File: config.mk
export PLATFORM = ihp-sg13g2
export DESIGN_NAME = apb_initiator_flat
export DESIGN_NICKNAME = d
export VERILOG_FILES = /design/src/rtl/apb_pkg.sv /design/src/rtl/apb_initiator_if.sv /design/src/rtl/apb_initiator.sv /design/src/flat_wrapper.sv
export SDC_FILE = /design/constraint.sdc
export NUM_CORES = 1
export LEC_CHECK = 0
export BUFFER_PORTS_ARGS = -buffer_cell sg13g2_buf_2
export CORE_UTILIZATION = 38
export DETAILED_ROUTE_END_ITERATION = 8
export HOLD_SLACK_MARGIN = 0.06
export PLACE_DENSITY_LB_ADDON = 0.3
export SYNTH_ARGS = -nofsm -noshare
export SYNTH_HDL_FRONTEND = slang
export SYNTH_SLANG_ARGS = --single-unit
File: constraint.sdc
create_clock -name pclk_i -period 4.64 [get_ports pclk_i]
set_input_delay 0 -clock pclk_i [delete_from_list [all_inputs] [get_ports pclk_i]]
set_output_delay 0 -clock pclk_i [all_outputs]
set_load 0.02 [all_outputs]
File: src/rtl/apb_pkg.sv
// Shared APB definitions: default bus widths and the transfer state encoding.
package apb_pkg;

  localparam int APB_ADDR_W = 12;
  localparam int APB_DATA_W = 32;

  typedef enum logic [1:0] {
    IDLE   = 2'd0,
    SETUP  = 2'd1,
    ACCESS = 2'd2
  } apb_state_e;

endpackage

File: src/rtl/apb_initiator_if.sv
// Command, response and APB bus bundle for the APB initiator.
// master = initiator side, slave = the side that feeds commands and plays the APB responder.
interface apb_initiator_if #(
  parameter int ADDR_W = apb_pkg::APB_ADDR_W,
  parameter int DATA_W = apb_pkg::APB_DATA_W
) ();

  logic              cmd_valid_i;
  logic              cmd_ready_o;
  logic              cmd_write_i;
  logic [ADDR_W-1:0] cmd_addr_i;
  logic [DATA_W-1:0] cmd_wdata_i;

  logic              rsp_valid_o;
  logic              rsp_ready_i;
  logic [DATA_W-1:0] rsp_rdata_o;
  logic              rsp_err_o;
  logic              rsp_timeout_o;

  logic              psel_o;
  logic              penable_o;
  logic              pwrite_o;
  logic [ADDR_W-1:0] paddr_o;
  logic [DATA_W-1:0] pwdata_o;
  logic [DATA_W-1:0] prdata_i;
  logic              pready_i;
  logic              pslverr_i;

  modport master (
    input  cmd_valid_i, cmd_write_i, cmd_addr_i, cmd_wdata_i,
    output cmd_ready_o,
    input  rsp_ready_i,
    output rsp_valid_o, rsp_rdata_o, rsp_err_o, rsp_timeout_o,
    output psel_o, penable_o, pwrite_o, paddr_o, pwdata_o,
    input  prdata_i, pready_i, pslverr_i
  );

  modport slave (
    output cmd_valid_i, cmd_write_i, cmd_addr_i, cmd_wdata_i,
    input  cmd_ready_o,
    output rsp_ready_i,
    input  rsp_valid_o, rsp_rdata_o, rsp_err_o, rsp_timeout_o,
    input  psel_o, penable_o, pwrite_o, paddr_o, pwdata_o,
    output prdata_i, pready_i, pslverr_i
  );

endinterface

File: src/rtl/apb_initiator.sv
// APB3 initiator: one command at a time, SETUP -> ACCESS with wait states and an optional
// ACCESS timeout; status and read data come back on a held valid/ready response.
module apb_initiator
  import apb_pkg::*;
#(
  parameter int ADDR_W         = APB_ADDR_W,
  parameter int DATA_W         = APB_DATA_W,
  parameter int TIMEOUT_CYCLES = 16
) (
  input  logic             pclk_i,
  input  logic             prst_i,
  apb_initiator_if.master  bus
);

  localparam int CNT_W = (TIMEOUT_CYCLES > 0) ? $clog2(TIMEOUT_CYCLES + 1) : 1;
  // Count value seen on the last allowed low-pready ACCESS cycle.
  localparam logic [CNT_W-1:0] CNT_LAST = CNT_W'((TIMEOUT_CYCLES > 0) ? TIMEOUT_CYCLES - 1 : 0);

  apb_state_e        state;
  logic [CNT_W-1:0]  wait_cnt;
  logic              psel_q, penable_q, pwrite_q;
  logic [ADDR_W-1:0] paddr_q;
  logic [DATA_W-1:0] pwdata_q;
  logic              rsp_valid_q, rsp_err_q, rsp_timeout_q;
  logic [DATA_W-1:0] rsp_rdata_q;
  logic              cmd_ready;

  assign cmd_ready = (state == IDLE) && !rsp_valid_q;

  always_ff @(posedge pclk_i or posedge prst_i) begin
    if (prst_i) begin
      state         <= IDLE;
      wait_cnt      <= '0;
      psel_q        <= 1'b0;
      penable_q     <= 1'b0;
      pwrite_q      <= 1'b0;
      paddr_q       <= '0;
      pwdata_q      <= '0;
      rsp_valid_q   <= 1'b0;
      rsp_err_q     <= 1'b0;
      rsp_timeout_q <= 1'b0;
      rsp_rdata_q   <= '0;
    end else begin
      if (rsp_valid_q && bus.rsp_ready_i) rsp_valid_q <= 1'b0;

      case (state)
        IDLE: begin
          if (bus.cmd_valid_i && cmd_ready) begin
            if (bus.cmd_addr_i[1:0] == 2'b00) begin
              state    <= SETUP;
              psel_q   <= 1'b1;
              pwrite_q <= bus.cmd_write_i;
              paddr_q  <= bus.cmd_addr_i;
              pwdata_q <= bus.cmd_wdata_i;
            end else begin
              // Misaligned: answer with an error without touching the bus.
              rsp_valid_q   <= 1'b1;
              rsp_err_q     <= 1'b1;
              rsp_timeout_q <= 1'b0;
              rsp_rdata_q   <= '0;
            end
          end
        end

        SETUP: begin
          state     <= ACCESS;
          penable_q <= 1'b1;
          wait_cnt  <= '0;
        end

        ACCESS: begin
          if (bus.pready_i) begin
            state         <= IDLE;
            psel_q        <= 1'b0;
            penable_q     <= 1'b0;
            rsp_valid_q   <= 1'b1;
            rsp_err_q     <= bus.pslverr_i;
            rsp_timeout_q <= 1'b0;
            rsp_rdata_q   <= pwrite_q ? '0 : bus.prdata_i;
          end else if (TIMEOUT_CYCLES != 0 && wait_cnt == CNT_LAST) begin
            state         <= IDLE;
            psel_q        <= 1'b0;
            penable_q     <= 1'b0;
            rsp_valid_q   <= 1'b1;
            rsp_err_q     <= 1'b1;
            rsp_timeout_q <= 1'b1;
            rsp_rdata_q   <= '0;
          end else if (wait_cnt != '1) begin
            wait_cnt <= wait_cnt + 1'b1;
          end
        end

        default: begin
          state     <= IDLE;
          psel_q    <= 1'b0;
          penable_q <= 1'b0;
        end
      endcase
    end
  end

  assign bus.cmd_ready_o   = cmd_ready;
  assign bus.psel_o        = psel_q;
  assign bus.penable_o     = penable_q;
  assign bus.pwrite_o      = pwrite_q;
  assign bus.paddr_o       = paddr_q;
  assign bus.pwdata_o      = pwdata_q;
  assign bus.rsp_valid_o   = rsp_valid_q;
  assign bus.rsp_err_o     = rsp_err_q;
  assign bus.rsp_timeout_o = rsp_timeout_q;
  assign bus.rsp_rdata_o   = rsp_rdata_q;

endmodule
File: src/flat_wrapper.sv
// flat-port wrapper written by rule: the top's interface ports become plain ports
module apb_initiator_flat import apb_pkg::*;
#(
  parameter int ADDR_W         = APB_ADDR_W,
  parameter int DATA_W         = APB_DATA_W,
  parameter int TIMEOUT_CYCLES = 16
)
  (pclk_i, prst_i, bus_cmd_valid_i, bus_cmd_write_i, bus_cmd_addr_i, bus_cmd_wdata_i, bus_cmd_ready_o, bus_rsp_ready_i, bus_rsp_valid_o, bus_rsp_rdata_o, bus_rsp_err_o, bus_rsp_timeout_o, bus_psel_o, bus_penable_o, bus_pwrite_o, bus_paddr_o, bus_pwdata_o, bus_prdata_i, bus_pready_i, bus_pslverr_i);
  apb_initiator_if #(.ADDR_W(ADDR_W), .DATA_W(DATA_W)) bus_i ();
  input  logic pclk_i;
  input  logic prst_i;
  input wire logic [$bits(bus_i.cmd_valid_i)-1:0] bus_cmd_valid_i;
  input wire logic [$bits(bus_i.cmd_write_i)-1:0] bus_cmd_write_i;
  input wire logic [$bits(bus_i.cmd_addr_i)-1:0] bus_cmd_addr_i;
  input wire logic [$bits(bus_i.cmd_wdata_i)-1:0] bus_cmd_wdata_i;
  output wire logic [$bits(bus_i.cmd_ready_o)-1:0] bus_cmd_ready_o;
  input wire logic [$bits(bus_i.rsp_ready_i)-1:0] bus_rsp_ready_i;
  output wire logic [$bits(bus_i.rsp_valid_o)-1:0] bus_rsp_valid_o;
  output wire logic [$bits(bus_i.rsp_rdata_o)-1:0] bus_rsp_rdata_o;
  output wire logic [$bits(bus_i.rsp_err_o)-1:0] bus_rsp_err_o;
  output wire logic [$bits(bus_i.rsp_timeout_o)-1:0] bus_rsp_timeout_o;
  output wire logic [$bits(bus_i.psel_o)-1:0] bus_psel_o;
  output wire logic [$bits(bus_i.penable_o)-1:0] bus_penable_o;
  output wire logic [$bits(bus_i.pwrite_o)-1:0] bus_pwrite_o;
  output wire logic [$bits(bus_i.paddr_o)-1:0] bus_paddr_o;
  output wire logic [$bits(bus_i.pwdata_o)-1:0] bus_pwdata_o;
  input wire logic [$bits(bus_i.prdata_i)-1:0] bus_prdata_i;
  input wire logic [$bits(bus_i.pready_i)-1:0] bus_pready_i;
  input wire logic [$bits(bus_i.pslverr_i)-1:0] bus_pslverr_i;
  assign bus_i.cmd_valid_i = bus_cmd_valid_i;
  assign bus_i.cmd_write_i = bus_cmd_write_i;
  assign bus_i.cmd_addr_i = bus_cmd_addr_i;
  assign bus_i.cmd_wdata_i = bus_cmd_wdata_i;
  assign bus_cmd_ready_o = bus_i.cmd_ready_o;
  assign bus_i.rsp_ready_i = bus_rsp_ready_i;
  assign bus_rsp_valid_o = bus_i.rsp_valid_o;
  assign bus_rsp_rdata_o = bus_i.rsp_rdata_o;
  assign bus_rsp_err_o = bus_i.rsp_err_o;
  assign bus_rsp_timeout_o = bus_i.rsp_timeout_o;
  assign bus_psel_o = bus_i.psel_o;
  assign bus_penable_o = bus_i.penable_o;
  assign bus_pwrite_o = bus_i.pwrite_o;
  assign bus_paddr_o = bus_i.paddr_o;
  assign bus_pwdata_o = bus_i.pwdata_o;
  assign bus_i.prdata_i = bus_prdata_i;
  assign bus_i.pready_i = bus_pready_i;
  assign bus_i.pslverr_i = bus_pslverr_i;
  apb_initiator #(.ADDR_W(ADDR_W), .DATA_W(DATA_W), .TIMEOUT_CYCLES(TIMEOUT_CYCLES)) u_core (.pclk_i(pclk_i), .prst_i(prst_i), .bus(bus_i));
endmodule
==> results of run 1 <==
[sequential cells by signal, indices dropped and copies added (netlist names)]
register,cells
u_core.bus.rsp_valid_o,1
u_core.bus.pwrite_o,1
u_core.bus.psel_o,1
u_core.bus.rsp_rdata_o,32
u_core.bus.rsp_err_o,1
u_core.bus.pwdata_o,32
u_core.wait_cnt,5
u_core.bus.penable_o,1
u_core.bus.rsp_timeout_o,1
u_core.bus.paddr_o,12
u_core.state,2
[cells by family (layout without fill, tap and decap cells)]
family / count (synthesis) / in the layout / share of synthesized area [%]
compound gates: 51 / 51 / 9.18
buf+inv: 22 / 309 / 3.66
flops: 89 / 89 / 67.0
mux: 43 / 43 / 12.0
simple gates: 58 / 58 / 8.12
[layout by cell type (no fill, tap or decap)]
master         instances
dfrbpq_1              89
mux2_1                43
dlygate4sd3_1         80
and2_1                37
inv_1                 16
buf_1                 31
nor3_1                 2
a22oi_1                3
nand2b_1               1
a221oi_1               1
buf_4                  1
nand4_1                1
a21oi_1                6
a21o_1                34
or2_1                  1
buf_2                165
nor2b_1                3
nor3_2                 1
o21ai_1                7
nand2_1                3
nor2_2                 1
nand3_1                3
nor2_1                 4
nand3b_1               1
buf_8                 16
[routing by layer]
layer / share of wire, % / track usage, %
Metal2: 51 / 18.0
Metal3: 48 / 12.8
Metal4: 0.70 / 0
Metal5: 0 / 0
[power groups by stage]
stage               sequential, mW  clock (mW)  combinational [mW]
finish                        1.45       0.454               0.569
floorplan                     1.57           0               0.169
CTS                           1.45       0.464               0.570
global placement              1.46           0               0.524
global route                  1.47       0.494               0.607
detailed placement            1.45           0               0.534
[cell type report]
| class | instances | area, um^2 |
|---|---|---|
| repair buffers | 276 | 3030 |
| flip-flops and latches | 89 | 4360 |
| fillers | 834 | 6950 |
| multi-input cells | 152 | 1910 |
| clock inverters | 7 | 38.1 |
| clock buffers | 17 | 392 |
| inverters | 9 | 49.0 |
[how the worst max path moves through the flow]
stage	slack, ps	to
2_1_floorplan	2890	u_core.bus.paddr_o[0]$_DFFE_PP0P_
3_3_place_gp	3070	u_core.bus.pwdata_o[22]$_DFFE_PP0P_
3_5_place_dp	3010	u_core.bus.pwdata_o[2]$_DFFE_PP0P_
4_1_cts	3000	u_core.bus.pwdata_o[22]$_DFFE_PP0P_
5_1_grt	2860	u_core.bus.pwdata_o[2]$_DFFE_PP0P_
6_report	3020	u_core.bus.pwdata_o[22]$_DFFE_PP0P_
[what timing repair did]
item,4_1_cts,5_1_grt
hold endpoints to repair,88,0
setup endpoints to repair,0,0
hold buffers,80,0
[per-stage QoR]
step	util [%]	setup WS, ps
after floorplan	-	2890
after global placement	48.1	3070
after detailed placement	48.1	3010
after CTS	58.5	3000
after global routing	58.5	2860
final	58.5	3020
[worst max-delay path: cells and delay by family, from the launching register on]
kind | cells | cell delay [ps]
buffers and inverters | 3 | 620
DFF | 1 | 240
muxes | 1 | 170
and+or+nand+nor | 2 | 480
==> out/metrics.cfg, run 1 <==
[yosys]
syn_nets = 346
syn_area_um2 = 6500
synth_cells = 263
synth-seq-area-share_pct = 67.0
yosysTopAreaCell = dfrbpq_1
ys_seq_elements = 89
synth_common_cells = dfrbpq_1, mux2_1, and2_1
yosys.area.top_type_share_pct = 67.0
ys.warnings.count = 1
syn_area_per_cell_um2 = 24.7
synth.area.top_cells = dfrbpq_1, mux2_1, a21o_1
ys_types = 23
yosysMostFrequentCell = dfrbpq_1
ys.flop_type = dfrbpq_1

[cts]
clkTransAtPathRegs_ps = 30
cts_sinks = 89
cts_resized = 0
insertion_delay_ps = 340
cts.root.buffer_cell = buf_4
clock_path_buffers = 2
postCtsSetupRepairBufs = 0
cts_tree = built
htreeDepth = 4
numCtsBuffers = 17

[power]
ir_worst_vdd_v = 0.00340
power_frac_comb_pct = 23.0
clkPwrFrac_pct = 18.4
p_int_mw = 1.91
powerDensity_nw_per_um2 = 253
total_power_mw = 2.47
p_sw_share_pct = 22.6
p_leak_nw = 523
p_seq_share_pct = 58.6
switchingPower_mw = 0.558

[sta]
fmax_mhz = 617
rsz0062_at_grt = no
hold_viol = 0
drv_slew = 0
period_needed_ps = 1620
finalSetupTns_ps = 0
max_slew_margin_pct = 87.0
whs_ps = 82.3
finalCritPeriodShare_pct = 34.9
worst_slew_pin_slew_ps = 326
drv_fanout = 1
fin_skew_ps = 10.9
final-setup-viol-count = 0

[worst_setup_path]
cp.arrival_ps = 1840
startpoint = u_core.state[0]$_DFFE_PP0P_
crit_required_ps = 4860
r2r_start = u_core.state[0]$_DFFE_PP0P_
critPathLaunchType = flop
max_stage_delay_ps = 320
reg2reg_depth = 6
path_cells = nor3_2 -> nand3_1 -> buf_1 -> buf_1 -> buf_1 -> mux2_1
path_common_cell = buf_1
rr_endpoint = u_core.bus.pwdata_o[22]$_DFFE_PP0P_
crit_type = flop to flop
cp-end-kind = flop
crit_path_top_delay_cell = nand3_1
reg2reg_slack_ps = 3020
crit_fanout = 8

[place]
place.gp.congestion = 0.575
port-buffer-count = 165
dpl.hpwl_um = 11200
placed_area_um2 = 8040
dp.cells = 446

[status]
violations = max-fanout violations
outcome = finished, violations left

[global_routing]
grt_max_degree = 17
grt_overflow = 0
antenna_found_initial = 0
grt_pass1_wl_um = 23400
first_global_vias = 3276
grt_usage_pct = 7.57

[layout]
fin_cells = 550
antenna_cells = 0
area_growth_pct = 50.3
finalNetCount = 628
drive_gt1_share_pct = 33.5
stdcell_area_um2 = 9770

[drt]
wl_per_cell_um = 27.9
first_iter_violations = 144
postRouteAntennaNets = 0
dr.pass1.iters = 4
wl_metal3_um = 7370
wl_metal4_um = 107
viasPerCell = 5.27
wl_metal2_um = 7870
wl_um = 15400
vias = 2898
drc = 0

[hold_path]
hold_class = input pin to flop
min_delay_worst_endpoint = u_core.bus.pwdata_o[20]$_DFFE_PP0P_
min_delay_path_depth = 3
hold_path_startpoint = bus_cmd_valid_i

[die]
dieWidth_um = 166
dieArea_um2 = 27500
fp.dieH_um = 166
nWellTaps = 0
start_util_pct = 38.9
std_cell_rows = 34
core_area_um2 = 16700
ios = 166

[run]
cap_violations = 0

Power figures use the tool's default switching activity.
==> run 2, diff against run 1 <==
clock period = 1.4 ns   (was 4.64 ns; I/O delays follow)
==> run 2 against run 1 <==
  * The flow still finishes with violations (max-fanout violations)
  * Design area up 0.46%
  * Maximum frequency up 28%
  * Routed wire length down 0.83%
  * Clock skew down 7.3 ps
  * Critical path depth unchanged
  * Total power rose to 3.3 times the previous value
  * Sequential share of layout area down 0.21 points
  * Critical path type unchanged
  * Largest cell class unchanged
  * Flip-flop and latch count unchanged
  * Largest power group unchanged
  * Utilization up 0.27 points
  * Worst setup slack worse by 2900 ps
==> out/metrics.cfg, run 2 (synthesized netlist as in run 1, its figures left out) <==
[run]
cap_violations = 0  ; unchanged

[cts]
cts_tree = built  ; unchanged
clock_path_buffers = 2  ; unchanged
cts_sinks = 89  ; unchanged
cts.root.buffer_cell = buf_4  ; unchanged
htreeDepth = 4  ; unchanged
numCtsBuffers = 17  ; unchanged
clkTransAtPathRegs_ps = 40  ; was 30 ps
insertion_delay_ps = 330  ; was 340 ps

[drt]
dr.pass1.iters = 4  ; unchanged
wl_metal4_um = 85  ; was 107 um
viasPerCell = 5.27  ; about the same
wl_metal2_um = 8020  ; was 7870 um
wl_metal3_um = 7120  ; was 7370 um
first_iter_violations = 70  ; was 144
wl_per_cell_um = 27.4  ; was 27.9 um
postRouteAntennaNets = 0  ; unchanged
wl_um = 15200  ; was 15400 um
vias = 2923  ; was 2898
drc = 0  ; unchanged

[layout]
stdcell_area_um2 = 9820  ; was 9770 um^2
layout_common_cells = buf_2, dfrbpq_1, dlygate4sd3_1  ; unchanged
area_growth_pct = 51.0  ; was 50.3%
fin_util_pct = 58.7  ; was 58.5%
fillCellCount = 809  ; was 834
drive_gt1_share_pct = 34.4  ; was 33.5%
antenna_cells = 0  ; unchanged
layout_commonest_cell = buf_2  ; unchanged
finalNetCount = 633  ; was 628

[sta]
drv_fanout = 1  ; unchanged
fmax_mhz = 791  ; was 617 MHz
hold_viol = 0  ; unchanged
period_needed_ps = 1260  ; was 1620 ps
max_slew_margin_pct = 90.3  ; was 87.0%
fin_skew_ps = 3.65  ; was 10.9 ps
worst_slew_pin_slew_ps = 243  ; was 326 ps
drv_slew = 0  ; unchanged
finalSetupTns_ps = 0  ; unchanged
finalCritPeriodShare_pct = 90.3  ; was 34.9%
final-setup-viol-count = 0  ; unchanged
rsz0062_at_grt = no  ; unchanged

[worst_setup_path]
crit_type = flop to flop  ; unchanged
max_stage_delay_ps = 380  ; was 320 ps
crit_fanout = 7  ; was 8
cp_top_family = buffers and inverters  ; unchanged
crit_path_top_delay_cell = dlygate4sd3_1  ; was nand3_1
crit_required_ps = 1610  ; was 4860 ps
critPathLaunchType = flop  ; unchanged
cp-end-kind = flop  ; unchanged
cp.arrival_ps = 1480  ; was 1840 ps
path_cells = nand4_1 -> buf_1 -> nor2_1 -> a22oi_1 -> a21oi_1 -> dlygate4sd3_1  ; was nor3_2 -> nand3_1 -> buf_1 -> buf_1 -> buf_1 -> mux2_1
timing.critical_path.buf_inv = 2  ; was 3

[die]
nWellTaps = 0  ; unchanged
fp.dieH_um = 166  ; unchanged
std_cell_rows = 34  ; unchanged
dieWidth_um = 166  ; unchanged
core_area_um2 = 16700  ; unchanged
start_util_pct = 38.9  ; unchanged
dieArea_um2 = 27500  ; unchanged
ios = 166  ; unchanged

[place]
placed_area_um2 = 8100  ; was 8040 um^2
port-buffer-count = 165  ; unchanged
place.gp.congestion = 0.578  ; was 0.575
dpl.hpwl_um = 11300  ; was 11200 um

[power]
powerDensity_nw_per_um2 = 835  ; was 253 nW/um^2
ir_worst_vdd_v = 0.00780  ; was 0.00340 V
p_leak_nw = 527  ; was 523 nW

[global_routing]
antenna_found_initial = 0  ; unchanged
grt_pass1_wl_um = 23200  ; was 23400 um
first_global_vias = 3303  ; was 3276
grt_overflow = 0  ; unchanged
grt_usage_pct = 7.53  ; was 7.57%
grt_max_degree = 17  ; unchanged

[status]
outcome = finished, violations left  ; unchanged
violations = max-fanout violations  ; unchanged

[hold_path]
hold_class = input pin to asynchronous set/reset pin  ; was input pin to flop

[run 2: final timing paths]
kind / from / to / slack [ps] / cells past startpoint
worst max register to register: u_core.wait_cnt[0]$_DFFE_PP0P_ / u_core.bus.rsp_timeout_o$_DFFE_PP0P_ / 140 / 6
worst min-delay path: prst_i / u_core.bus.rsp_rdata_o[4]$_DFFE_PP0P_ / 80 / 3
min in group pclk_i: bus_cmd_valid_i / u_core.bus.rsp_valid_o$_DFF_PP0_ / 130 / 5
max in group asynchronous: prst_i / u_core.bus.pwdata_o[12]$_DFFE_PP0P_ / 1000 / 4
worst min register to register: u_core.bus.paddr_o[1]$_DFFE_PP0P_ / u_core.bus.paddr_o[1]$_DFFE_PP0P_ / 280 / 1
worst max-delay path: u_core.wait_cnt[0]$_DFFE_PP0P_ / u_core.bus.rsp_timeout_o$_DFFE_PP0P_ / 140 / 6
[run 2: worst min-delay path, cell delays in order]
cell,delay [ps]
buf_2,60
inv_2,50
buf_1,160
[run 2: power breakdown]
group | switching (mW) | internal (mW)
registers | 0.294 | 4.50
logic | 0.936 | 0.958
clock network | 0.626 | 0.876
total | 1.86 | 6.34
[run 2: layer usage]
layer | global-route usage [%] | share of wire (%)
Metal3 | 12.5 | 47
Metal2 | 18.3 | 53
Metal5 | 0 | 0
Metal4 | 0 | 0.56
[run 2: stage by stage]
step                      worst slack (ps)  hold WS (ps)  power, mW  std cells
final                                  135          79.9       8.19        555
after global routing                  14.9          83.4       8.54        555
after CTS                              137          77.9       8.24        555
after detailed placement               261           154       6.60        452
after global placement                 261           152       6.58        452
after floorplan                        361          72.6       5.75        263
[run 2: area by class of cell]
cell class                      count  area, um^2  area share (%)
Timing Repair Buffer              281        3070            31.3
Sequential cell                    89        4360            44.4
Inverter                            9        50.8           0.517
Clock buffer                       17         392            3.99
Multi-Input combinational cell    152        1910            19.4
Clock inverter                      7        38.1           0.388
[run 2: what timing repair did]
| action | in CTS | in global routing |
|---|---|---|
| resized for setup | 0 | 0 |
| hold buffers | 79 | 0 |
| hold endpoints to repair | 83 | 0 |
| endpoints found under the setup margin | 0 | 1 |
| setup buffers | 0 | 0 |
==> run 3, diff against run 2 <==
BUFFER_PORTS_ARGS = -buffer_cell sg13g2_buf_4   (was -buffer_cell sg13g2_buf_2)
clock period = 1.2 ns   (was 1.4 ns; I/O delays follow)
==> run 3 against run 2 <==
  * The run still ends with max-fanout violations unresolved
  * Via count increased by 2.1%
  * Clock skew about the same
  * Flip-flop and latch count unchanged
  * First-iteration DRC count increased by 84%
==> out/metrics.cfg, run 3 (synthesized netlist as in run 1, its figures left out) <==
[worst_setup_path]
timing.critical_path.buf_inv = 1  ; was 2
cp.arrival_ps = 1330  ; was 1480 ps
cp_top_family = buffers and inverters  ; unchanged
critPathLaunchType = flop  ; unchanged
path_cells = nor3_2 -> nand3_1 -> dlygate4sd3_1 -> a22oi_1 -> a21oi_1  ; was nand4_1 -> buf_1 -> nor2_1 -> a22oi_1 -> a21oi_1 -> dlygate4sd3_1
cp-end-kind = flop  ; unchanged
max_stage_delay_ps = 400  ; was 380 ps
crit_required_ps = 1410  ; was 1610 ps
crit_fanout = 4  ; was 7
crit_type = flop to flop  ; unchanged
crit_path_top_delay_cell = dlygate4sd3_1  ; unchanged

[place]
dpl.hpwl_um = 12000  ; was 11300 um
dp.cells = 459  ; was 452
port-buffer-count = 165  ; unchanged
place.gp.congestion = 0.577  ; was 0.578
placed_area_um2 = 9080  ; was 8100 um^2

[drt]
drc = 0  ; unchanged
dr.pass1.iters = 4  ; unchanged
vias = 2984  ; was 2923
first_iter_violations = 129  ; was 70
postRouteAntennaNets = 0  ; unchanged
wl_per_cell_um = 28.9  ; was 27.4 um
viasPerCell = 5.28  ; was 5.27
wl_um = 16300  ; was 15200 um

[layout]
layout_commonest_cell = buf_4  ; was buf_2
fin_cells = 565  ; was 555
stdcell_area_um2 = 10800  ; was 9820 um^2
drive_gt1_share_pct = 34.7  ; was 34.4%
fin_util_pct = 64.8  ; was 58.7%
finalNetCount = 643  ; was 633
area_growth_pct = 66.7  ; was 51.0%
layout_common_cells = buf_4, dfrbpq_1, dlygate4sd3_1  ; was buf_2, dfrbpq_1, dlygate4sd3_1
antenna_cells = 0  ; unchanged

[cts]
clock_path_buffers = 2  ; unchanged
insertion_delay_ps = 330  ; about the same
clkTransAtPathRegs_ps = 40  ; about the same
cts_sinks = 89  ; unchanged
cts.root.buffer_cell = buf_4  ; unchanged
cts_tree = built  ; unchanged
numCtsBuffers = 17  ; unchanged
htreeDepth = 4  ; unchanged

[sta]
finalCritPeriodShare_pct = 93.3  ; was 90.3%
hold_viol = 0  ; unchanged
fmax_mhz = 893  ; was 791 MHz
final-setup-viol-count = 0  ; unchanged
drv_slew = 0  ; unchanged
drv_fanout = 1  ; unchanged
fin_skew_ps = 3.17  ; was 3.65 ps
worst_slew_pin_slew_ps = 243  ; about the same
period_needed_ps = 1120  ; was 1260 ps
finalSetupTns_ps = 0  ; unchanged
rsz0062_at_grt = no  ; unchanged
max_slew_margin_pct = 90.3  ; about the same

[status]
outcome = finished, violations left  ; unchanged
violations = max-fanout violations  ; unchanged

[hold_path]
hold_class = input pin to flop  ; was input pin to asynchronous set/reset pin

[die]
start_util_pct = 38.9  ; unchanged
fp.dieH_um = 166  ; unchanged
ios = 166  ; unchanged
std_cell_rows = 34  ; unchanged
dieArea_um2 = 27500  ; unchanged
core_area_um2 = 16700  ; unchanged
dieWidth_um = 166  ; unchanged
nWellTaps = 0  ; unchanged

[power]
switchingPower_mw = 2.26  ; was 1.86 mW
power_frac_comb_pct = 27.0  ; was 23.1%
p_seq_share_pct = 55.6  ; was 58.6%
powerDensity_nw_per_um2 = 933  ; was 835 nW/um^2
p_leak_nw = 490  ; was 527 nW
p_sw_share_pct = 22.4  ; was 22.7%
clkPwrFrac_pct = 17.4  ; was 18.3%
p_int_mw = 7.85  ; was 6.34 mW
ir_worst_vdd_v = 0.0151  ; was 0.00780 V

[global_routing]
grt_max_degree = 17  ; unchanged
antenna_found_initial = 0  ; unchanged
grt_usage_pct = 8.19  ; was 7.53%
grt_pass1_wl_um = 25100  ; was 23200 um
grt_overflow = 0  ; unchanged
first_global_vias = 3427  ; was 3303

[run]
cap_violations = 0  ; unchanged

[run 3: changes by cell type in the layout (fill, tap and decap cells not counted), sizes merged]
cell,change
buf,+8
dlygate4sd3,+2
[run 3: final timing paths]
path / startpoint / to / slack [ps] / depth (start not counted)
setup / recovery: u_core.bus.rsp_valid_o$_DFF_PP0_ / u_core.bus.rsp_timeout_o$_DFFE_PP0P_ / 80 / 5
hold / removal: bus_cmd_addr_i[1] / u_core.bus.pwdata_o[19]$_DFFE_PP0P_ / 80 / 5
setup reg to reg: u_core.bus.rsp_valid_o$_DFF_PP0_ / u_core.bus.rsp_timeout_o$_DFFE_PP0P_ / 80 / 5
hold reg to reg: u_core.bus.paddr_o[1]$_DFFE_PP0P_ / u_core.bus.paddr_o[1]$_DFFE_PP0P_ / 290 / 1
max in group asynchronous: prst_i / u_core.bus.rsp_rdata_o[23]$_DFFE_PP0P_ / 410 / 5
min in group asynchronous: prst_i / u_core.bus.paddr_o[2]$_DFFE_PP0P_ / 300 / 3
[run 3: cell type report]
class | instances | area, um^2
Timing Repair Buffer | 291 | 4100
Inverter | 9 | 50.8
Clock buffer | 17 | 392
Clock inverter | 7 | 38.1
Sequential cell | 89 | 4360
Fill cell | 737 | 5880
Multi-Input combinational cell | 152 | 1910
[run 3: stage by stage]
step                setup slack [ps]  total power, mW  hold WS, ps
CTS                             51.8             10.2         73.8
floorplan                        161             6.71         72.6
global route                    14.1             10.5         74.1
finish                          80.8             10.1         78.9
detailed placement              71.4             8.22          163
global placement                 135             8.16          158
[run 3: tightest hold or removal path, stage by stage]
cell and delay, ps:
buf_4 70, nor2_1 30, nand3_1 40, buf_4 110, mux2_1 100
[run 3: what timing repair did]
item	in CTS	in global routing
setup endpoints to repair	0	12
hold endpoints to repair	91	0
gates resized for setup	0	1
hold buffers	81	0
setup buffers	0	1
[run 3: power groups by stage]
| stage | Clock, mW | Sequential (mW) | Combinational (mW) |
|---|---|---|---|
| 3_5_place_dp | 0 | 5.66 | 2.56 |
| 5_1_grt | 1.92 | 5.70 | 2.89 |
| 3_3_place_gp | 0 | 5.66 | 2.51 |
| 2_1_floorplan | 0 | 6.06 | 0.653 |
| 6_report | 1.76 | 5.63 | 2.73 |
| 4_1_cts | 1.80 | 5.63 | 2.72 |
[run 3: layer usage]
metal   track usage (%)  routed length (um)  vias to the layer above
Metal1                -                   -                     1577
Metal2             21.0                8820                     1380
Metal3             12.7                7380                       25
Metal4                0                 116                        2
Metal5                0                   4                        -
